[src/rtl/cic_comb_decimator.sv]
// CIC decimator back end: keeps every R-th valid integrator sample and applies
// one comb stage y = x[n] - x[n-M] in WIDTH-bit modular arithmetic.
module cic_comb_decimator #(
  parameter int WIDTH = 8,
  parameter int R     = 4,
  parameter int M     = 1
) (
  input  logic             clk,
  input  logic             rstn,
  input  logic [WIDTH-1:0] x,
  input  logic             in_valid,
  output logic [WIDTH-1:0] y,
  output logic             y_valid,
  output logic             primed
);

  localparam int PW = (R > 1) ? $clog2(R) : 1;
  localparam int CW = $clog2(M + 1);
  localparam logic [PW-1:0] PHASE_LAST = PW'(R - 1);
  localparam logic [CW-1:0] CNT_MAX    = CW'(M);

  logic [PW-1:0]    phase_q, phase_d;
  logic [CW-1:0]    cnt_q, cnt_d;
  logic [WIDTH-1:0] dly_q [M];
  logic [WIDTH-1:0] y_q, y_d;
  logic             y_valid_q;
  logic             primed_q, primed_d;
  logic             sample_evt;

  // With R == 1 the phase counter is stuck at 0, so every valid cycle samples.
  assign sample_evt = in_valid && (phase_q == PHASE_LAST);

  always_comb begin
    phase_d = phase_q;
    if (in_valid) begin
      phase_d = sample_evt ? '0 : phase_q + PW'(1);
    end
  end

  always_comb begin
    cnt_d    = cnt_q;
    primed_d = primed_q;
    y_d      = y_q;
    if (sample_evt) begin
      if (cnt_q != CNT_MAX) begin
        cnt_d = cnt_q + CW'(1);
      end else begin
        primed_d = 1'b1;
      end
      // Modular difference: integrator wrap-around cancels here.
      y_d = x - dly_q[M-1];
    end
  end

  always_ff @(posedge clk) begin
    if (!rstn) begin
      phase_q   <= '0;
      cnt_q     <= '0;
      y_q       <= '0;
      y_valid_q <= 1'b0;
      primed_q  <= 1'b0;
      for (int i = 0; i < M; i++) begin
        dly_q[i] <= '0;
      end
    end else begin
      phase_q   <= phase_d;
      cnt_q     <= cnt_d;
      y_q       <= y_d;
      y_valid_q <= sample_evt;
      primed_q  <= primed_d;
      if (sample_evt) begin
        dly_q[0] <= x;
        for (int i = 1; i < M; i++) begin
          dly_q[i] <= dly_q[i-1];
        end
      end
    end
  end

  assign y       = y_q;
  assign y_valid = y_valid_q;
  assign primed  = primed_q;

endmodule

[config.mk]
export PLATFORM = asap7
export DESIGN_NAME = cic_comb_decimator
export DESIGN_NICKNAME = d
export VERILOG_FILES = /design/src/rtl/cic_comb_decimator.sv
export SDC_FILE = /design/constraint.sdc
export NUM_CORES = 1
export LEC_CHECK = 0
export ABC_AREA = 1
export BUFFER_PORTS_ARGS = -buffer_cell BUFx3_ASAP7_75t_R
export CORE_MARGIN = 1
export CORE_UTILIZATION = 40
export CORNER = BC
export DETAILED_ROUTE_END_ITERATION = 16
export GPL_ROUTABILITY_DRIVEN = 0
export MAX_ROUTING_LAYER = M5
export PLACE_DENSITY_LB_ADDON = 0.1
export SYNTH_ARGS = -nofsm -noshare
export SYNTH_HDL_FRONTEND = slang
export SYNTH_SLANG_ARGS = --single-unit
export TNS_END_PERCENT = 30
[constraint.sdc]
# times in ps, capacitances in fF
create_clock -name clk -period 190 [get_ports clk]
set_clock_uncertainty 5 [all_clocks]
set_input_delay 38 -clock clk [delete_from_list [all_inputs] [get_ports clk]]
set_output_delay 38 -clock clk [all_outputs]
set_load 1 [all_outputs]
==> impl_metrics.prom, run 1 <==
# TYPE chip_impl_metric gauge
chip_impl_info{name="result_of_the_run",value="complete, no violations"} 1
chip_impl_metric{name="first_global_vias",unit=""} 1004
chip_impl_metric{name="worstPathMaxFanout",unit=""} 3
chip_impl_metric{name="antenna-diode-count",unit=""} 0
chip_impl_info{name="worstSetupPathType",value="flop to flop"} 1
chip_impl_metric{name="timing.critical_path.arrival",unit="ps"} 186
chip_impl_metric{name="synth-simple-area-share",unit="%"} 18.6
chip_impl_metric{name="drv_slew",unit=""} 0
chip_impl_metric{name="max-clock-path-buffers",unit=""} 2
chip_impl_info{name="min_to",value="primed$_SDFFE_PN0P_"} 1
chip_impl_metric{name="drv_cap",unit=""} 0
chip_impl_info{name="main_combinational_cell_family_by_area_after_synthesis",value="compound AO/OA/AOI/OAI gates"} 1
chip_impl_metric{name="clk_pin_slew_worst_paths",unit="ps"} 27
chip_impl_metric{name="cts_inserted_buffers",unit=""} 3
chip_impl_metric{name="areaGrowthSynthToFinish",unit="%"} 19.7
chip_impl_info{name="cts_tree",value="built"} 1
chip_impl_metric{name="numPlacedInstances",unit=""} 197
chip_impl_metric{name="synthXorXnorAreaFrac",unit="%"} 6.70
chip_impl_metric{name="leakage",unit="nW"} 12.4
chip_impl_metric{name="rows",unit=""} 23
chip_impl_metric{name="postSynthAreaPerCell",unit="sq um"} 0.126
chip_impl_info{name="layout.cells.most_common_list",value="30 x INVx1, 21 x DFFHQNx1, 20 x BUFx3"} 1
chip_impl_metric{name="sequential_area_share_after_synthesis",unit="%"} 36.5
chip_impl_info{name="ff_to_ff_start",value="dly_q[0][0]$_SDFFCE_PN0P_"} 1
chip_impl_metric{name="cts.sinks",unit=""} 21
chip_impl_metric{name="core-area",unit="sq um"} 39.9
chip_impl_metric{name="proportion_of_synthesized_flip_flops_having_asynchronous_set_or_reset",unit="%"} 0
chip_impl_metric{name="timing.final.hold_violations",unit=""} 0
chip_impl_metric{name="reg2reg_depth",unit=""} 6
chip_impl_metric{name="reg2reg_setup_slack",unit="ps"} 26
chip_impl_metric{name="globalRouteOverflowTotal",unit=""} 0
chip_impl_metric{name="post_synth_fa_ha_maj_area_fraction",unit="%"} 1.22
chip_impl_metric{name="drc",unit=""} 0
chip_impl_metric{name="synth-compound-area-share",unit="%"} 26.7
chip_impl_metric{name="syn-num-nets",unit=""} 145
chip_impl_info{name="crit_path_end_kind",value="flop"} 1
chip_impl_info{name="setup_repair_after_global_routing_missed_its_margin",value="no"} 1
chip_impl_info{name="min_path_type",value="input port to flop"} 1
chip_impl_info{name="cts_root_buf",value="BUFx2"} 1
chip_impl_metric{name="post_layout_nonfiller_instances",unit=""} 201
chip_impl_info{name="most_frequent_standard_cell_in_the_layout_excluding_fill_and_tap_cells",value="INVx1"} 1
chip_impl_metric{name="fp.dieH",unit="um"} 8.47
chip_impl_metric{name="global_route_wire_length_before_repair",unit="um"} 419
chip_impl_metric{name="ir_drop",unit="uV"} 4660
chip_impl_metric{name="grt_max_degree",unit=""} 18
chip_impl_metric{name="wire_per_inst",unit="um"} 1.22
chip_impl_metric{name="die_area",unit="sq um"} 71.8
chip_impl_metric{name="dr.first_iter.drc_count",unit=""} 15
chip_impl_metric{name="worst_slew_margin_rel",unit="%"} 84.7
chip_impl_metric{name="synth_largest_type_area_fraction",unit="%"} 36.5
chip_impl_metric{name="total_power",unit="uW"} 332
chip_impl_info{name="cell_taking_the_most_area_after_synthesis",value="DFFHQNx1"} 1
chip_impl_metric{name="clock_network_latency_to_the_later_pin_of_the_worst_skew_pair",unit="ps"} 35
chip_impl_metric{name="max_freq",unit="GHz"} 6.10
chip_impl_metric{name="power_density",unit="nW/um^2"} 16500
chip_impl_info{name="startpoint_types",value="flop"} 1
chip_impl_metric{name="first_pass_iters",unit=""} 2
chip_impl_info{name="ys_dominant_reg_cell",value="DFFHQNx1"} 1
chip_impl_metric{name="worst_hold_path.num_cells",unit=""} 2
chip_impl_metric{name="hpwl",unit="um"} 196
chip_impl_metric{name="die_w",unit="um"} 8.47
chip_impl_metric{name="yosys_warnings",unit=""} 1
chip_impl_metric{name="netlist-cell-type-count",unit=""} 24
chip_impl_metric{name="floorplan.initialDensity",unit="%"} 42.0
chip_impl_metric{name="htree_levels",unit=""} 1
chip_impl_info{name="crit-reg2reg-capture",value="y[4]$_SDFFE_PN0P_"} 1
chip_impl_metric{name="postCtsSetupBuffers",unit=""} 0
chip_impl_metric{name="max_slew.worst_pin.slew",unit="ps"} 48.8
chip_impl_metric{name="route.vias.total",unit=""} 1047
chip_impl_metric{name="fin_crit_sh",unit="%"} 86.3
chip_impl_metric{name="critPathRequiredTime",unit="ps"} 212
chip_impl_metric{name="post_cts.resized_instances",unit=""} 0
chip_impl_metric{name="groute.usage.overall",unit="%"} 6.10
chip_impl_metric{name="io_buffer_count",unit=""} 20
chip_impl_metric{name="num_io_pins",unit=""} 21
chip_impl_metric{name="post_route_cells_drive_above_1_share",unit="%"} 30.3
chip_impl_metric{name="number_of_nets_at_the_end_of_the_flow",unit=""} 168
chip_impl_metric{name="cts_hold_repair.buffers",unit=""} 0
chip_impl_info{name="netlist_top_cells_area",value="DFFHQNx1 37%, OAI21x1 8.3%, AO22x1 7.8%"} 1
chip_impl_metric{name="mappedNetlistArea",unit="sq um"} 16.8
chip_impl_metric{name="drtAntennaViolNets",unit=""} 0
chip_impl_metric{name="setup-violations-final",unit=""} 0
chip_impl_metric{name="synth-seq-cells",unit=""} 21
chip_impl_metric{name="viasPerCell",unit=""} 5.21
chip_impl_metric{name="timing.setup.tns",unit="ps"} 0
chip_impl_metric{name="final_period_minus_worst_setup_slack",unit="ps"} 164
chip_impl_metric{name="hold-worst-slack",unit="ps"} 9.15
chip_impl_metric{name="synthCells",unit=""} 133
chip_impl_metric{name="wirelength",unit="um"} 245
chip_impl_info{name="holdCritStartpoint",value="rstn"} 1
-- Yosys cell counts (2+ instances only) --
cell type / count
NOR2x1: 7
OA21x2: 3
OAI21x1: 12
AND2x2: 3
XNOR2x2: 6
NAND2x1: 12
AO22x1: 10
AND3x1: 2
AOI21x1: 6
NOR2x2: 4
AO21x1: 4
INVx2: 3
DFFHQNx1: 21
INVx1: 30
-- critical path, cell delays in order, from the launching register on --
cell and delay, ps:
DFFHQNx1 52, NOR2x2 14, FAx1 23, NAND2x1 14, AO21x1 21, AO21x1 18
OAI21x1 9
-- stage by stage --
step	setup slack [ps]	instance area [sq um]	utilization, %
CTS	24.4	20.1	50.3
finish	26.0	20.1	50.3
floorplan	30.3	16.8	-
detailed placement	22.1	19.6	49.2
global placement	23.6	19.6	49.2
global route	20.3	20.1	50.3
-- cells by family (layout without fill, tap and decap cells) --
kind of cell             Yosys count  in the layout
AND/OR/NAND/NOR                   31             31
buffers and inverters             35             57
XOR/XNOR                           7              7
AO/OA/AOI/OAI                     38             38
adder cells (fa/ha/maj)            1              1
flip-flops                        21             21
-- state kept, by name, indices dropped and copies added (netlist names) --
register  count
dly_q         8
primed        1
y             8
y_valid       1
phase_q       2
cnt_q         1
-- power by group --
| part | switching, mW | internal (mW) | total [mW] | leakage (nW) |
|---|---|---|---|---|
| logic | 0.0276 | 0.0217 | 0.0493 | 8.63 |
| clock network | 0.0538 | 0.0573 | 0.111 | 0.359 |
| registers | 0.00214 | 0.169 | 0.171 | 3.46 |
-- area by class of cell --
cell class	count	area, sq um
sequential	21	6.12
clock buffer	4	0.452
multi-input combinational	77	8.92
timing repair buffer	20	1.75
fill	240	19.8
tap	46	1.34
inverter	33	1.49
-- worst max path at each step --
stage | start | to | slack [ps] | depth (start not counted)
after global routing | dly_q[0][0]$_SDFFCE_PN0P_ | y[4]$_SDFFE_PN0P_ | 20 | 6
after detailed placement | x[0] | y[6]$_SDFFE_PN0P_ | 22 | 8
after global placement | x[0] | y[4]$_SDFFE_PN0P_ | 24 | 7
after CTS | dly_q[0][0]$_SDFFCE_PN0P_ | y[4]$_SDFFE_PN0P_ | 24 | 6
after floorplan | dly_q[0][0]$_SDFFCE_PN0P_ | y[4]$_SDFFE_PN0P_ | 30 | 6
final | dly_q[0][0]$_SDFFCE_PN0P_ | y[4]$_SDFFE_PN0P_ | 26 | 6
-- layer usage --
metal  global-route usage [%]  up-vias  wire length, um
M6                          -        0                0
M5                       2.13        0               13
M7                          -        -                0
M2                       9.78      537              100
M3                       9.22       34              115
M4                       1.79       16               16
M1                          -      460                -
Power figures use the tool's default switching activity.
==> run 2, diff against run 1 <==
Settings changed: CTS_BUF_LIST set to BUFx4_ASAP7_75t_R.
==> run 2 against run 1 <==
Wire length stayed put. Worst setup slack improved by 2.2 ps. Sequential share of layout area up 0.13 points. Power decreased by 5.1%. Sequential cell count is the same. Sequential power hardly changed. Worst hold slack lost 3.0 ps. First-iteration DRC count stayed put. Combinational power about the same. Fmax is 1.4% higher. Clock power fell by 16%.
==> impl_metrics.prom, run 2 (same netlist as run 1, synthesis figures left out) <==
# TYPE chip_impl_metric gauge
chip_impl_metric{name="postLayoutSetupSlackWorst",unit="ps"} 28.2
chip_impl_metric{name="viasPerCell",unit=""} 5.21
chip_impl_metric{name="hpwl",unit="um"} 196
chip_impl_metric{name="drtAntennaViolNets",unit=""} 0
chip_impl_metric{name="num_io_pins",unit=""} 21
chip_impl_metric{name="drv_slew",unit=""} 0
chip_impl_metric{name="max_slew.worst_pin.slew",unit="ps"} 48.8
chip_impl_metric{name="total_power",unit="uW"} 315
chip_impl_metric{name="drv_cap",unit=""} 0
chip_impl_metric{name="cts_inserted_buffers",unit=""} 3
chip_impl_metric{name="m4_wirelength",unit="um"} 16
chip_impl_metric{name="numPlacedInstances",unit=""} 197
chip_impl_metric{name="first_pass_iters",unit=""} 2
chip_impl_metric{name="post-route-cell-area",unit="sq um"} 20.0
chip_impl_metric{name="core-area",unit="sq um"} 39.9
chip_impl_metric{name="wirelength",unit="um"} 245
chip_impl_metric{name="htree_levels",unit=""} 1
chip_impl_metric{name="critPathRequiredTime",unit="ps"} 216
chip_impl_metric{name="die_area",unit="sq um"} 71.8
chip_impl_metric{name="setup-violations-final",unit=""} 0
chip_impl_metric{name="die_w",unit="um"} 8.47
chip_impl_metric{name="route.vias.total",unit=""} 1047
chip_impl_info{name="result_of_the_run",value="complete, no violations"} 1
chip_impl_metric{name="groute.usage.overall",unit="%"} 6.10
chip_impl_metric{name="ir_drop",unit="uV"} 4860
chip_impl_metric{name="dpl_cell_area",unit="sq um"} 19.6
chip_impl_metric{name="leakage",unit="nW"} 12.3
chip_impl_info{name="worstSetupPathType",value="flop to flop"} 1
chip_impl_metric{name="fin_crit_sh",unit="%"} 85.1
chip_impl_metric{name="clock_network_latency_to_the_later_pin_of_the_worst_skew_pair",unit="ps"} 39
chip_impl_metric{name="final_core_util",unit="%"} 50.1
chip_impl_metric{name="grt_max_degree",unit=""} 18
chip_impl_info{name="crit_path_end_kind",value="flop"} 1
chip_impl_metric{name="max_freq",unit="GHz"} 6.18
chip_impl_metric{name="place_worst_setup_slack",unit="ps"} 22.1
chip_impl_metric{name="rows",unit=""} 23
chip_impl_metric{name="fp.dieH",unit="um"} 8.47
chip_impl_metric{name="global_route_wire_length_before_repair",unit="um"} 419
chip_impl_metric{name="drc",unit=""} 0
chip_impl_metric{name="timing.final.hold_violations",unit=""} 0
chip_impl_metric{name="io_buffer_count",unit=""} 20
chip_impl_metric{name="cts.sinks",unit=""} 21
chip_impl_metric{name="max-clock-path-buffers",unit=""} 2
chip_impl_metric{name="dr.first_iter.drc_count",unit=""} 15
chip_impl_info{name="cts_tree",value="built"} 1
chip_impl_metric{name="m3RoutedLength",unit="um"} 115
chip_impl_metric{name="post_route_cells_drive_above_1_share",unit="%"} 30.3
chip_impl_info{name="cts_root_buf",value="BUFx4"} 1
chip_impl_metric{name="cts_hold_repair.buffers",unit=""} 0
chip_impl_metric{name="worstPathMaxFanout",unit=""} 3
chip_impl_info{name="setup_repair_after_global_routing_missed_its_margin",value="no"} 1
chip_impl_info{name="layout.cells.most_common_list",value="30 x INVx1, 21 x DFFHQNx1, 20 x BUFx3"} 1
chip_impl_info{name="most_frequent_standard_cell_in_the_layout_excluding_fill_and_tap_cells",value="INVx1"} 1
chip_impl_metric{name="worst_slew_margin_rel",unit="%"} 84.7
chip_impl_metric{name="route.layer.m2.wl",unit="um"} 100
chip_impl_metric{name="timing.setup.tns",unit="ps"} 0
chip_impl_info{name="min_path_type",value="input port to flop"} 1
chip_impl_metric{name="post_layout_nonfiller_instances",unit=""} 201
chip_impl_metric{name="clk_pin_slew_worst_paths",unit="ps"} 17
chip_impl_metric{name="timing.critical_path.arrival",unit="ps"} 188
chip_impl_metric{name="floorplan.initialDensity",unit="%"} 42.0
chip_impl_metric{name="postCtsSetupBuffers",unit=""} 0
chip_impl_metric{name="power_density",unit="nW/um^2"} 15800
chip_impl_metric{name="number_of_nets_at_the_end_of_the_flow",unit=""} 168
chip_impl_metric{name="areaGrowthSynthToFinish",unit="%"} 19.2
chip_impl_metric{name="post_cts.resized_instances",unit=""} 0
chip_impl_metric{name="final_period_minus_worst_setup_slack",unit="ps"} 162
chip_impl_info{name="startpoint_types",value="flop"} 1
chip_impl_metric{name="antenna-diode-count",unit=""} 0
chip_impl_metric{name="hold-worst-slack",unit="ps"} 6.18
chip_impl_metric{name="globalRouteOverflowTotal",unit=""} 0
chip_impl_metric{name="fill_cells",unit=""} 242
chip_impl_metric{name="wire_per_inst",unit="um"} 1.22
chip_impl_metric{name="first_global_vias",unit=""} 1004
-- run 2: layout make-up --
type | count | area (sq um) | share of cell area, %
clock buffer | 3 | 0.306 | 1.53
clock inverter | 1 | 0.0583 | 0.292
inverter | 33 | 1.49 | 7.44
multi-input combinational | 77 | 8.92 | 44.6
sequential | 21 | 6.12 | 30.6
tap | 46 | 1.34 | 6.71
timing repair buffer | 20 | 1.75 | 8.75
-- run 2: per-layer routing --
metal	GRT usage, %	vias up	part of all wire, %
M7	-	-	0
M6	-	0	0
M5	2.13	0	5.3
M3	9.22	34	47
M4	1.79	16	6.5
M2	9.78	537	41
M1	-	460	-
-- run 2: power by group --
group	switching, mW	internal [mW]
combinational	0.0276	0.0217
clock	0.0538	0.0398
sequential	0.00214	0.170
-- run 2: final timing paths --
path | cells past startpoint | endpoint | slack, ps | from
max | 6 | y[4]$_SDFFE_PN0P_ | 28 | dly_q[0][0]$_SDFFCE_PN0P_
min reg2reg | 1 | y[3]$_SDFFE_PN0P_ | 32 | y[3]$_SDFFE_PN0P_
min | 2 | primed$_SDFFE_PN0P_ | 6 | rstn
max reg2reg | 6 | y[4]$_SDFFE_PN0P_ | 28 | dly_q[0][0]$_SDFFCE_PN0P_
-- run 2: critical path: stages (launching register included) --
cell,delay (ps)
DFFHQNx1,50
NOR2x2,14
FAx1,23
NAND2x1,14
AO21x1,21
AO21x1,18
OAI21x1,9
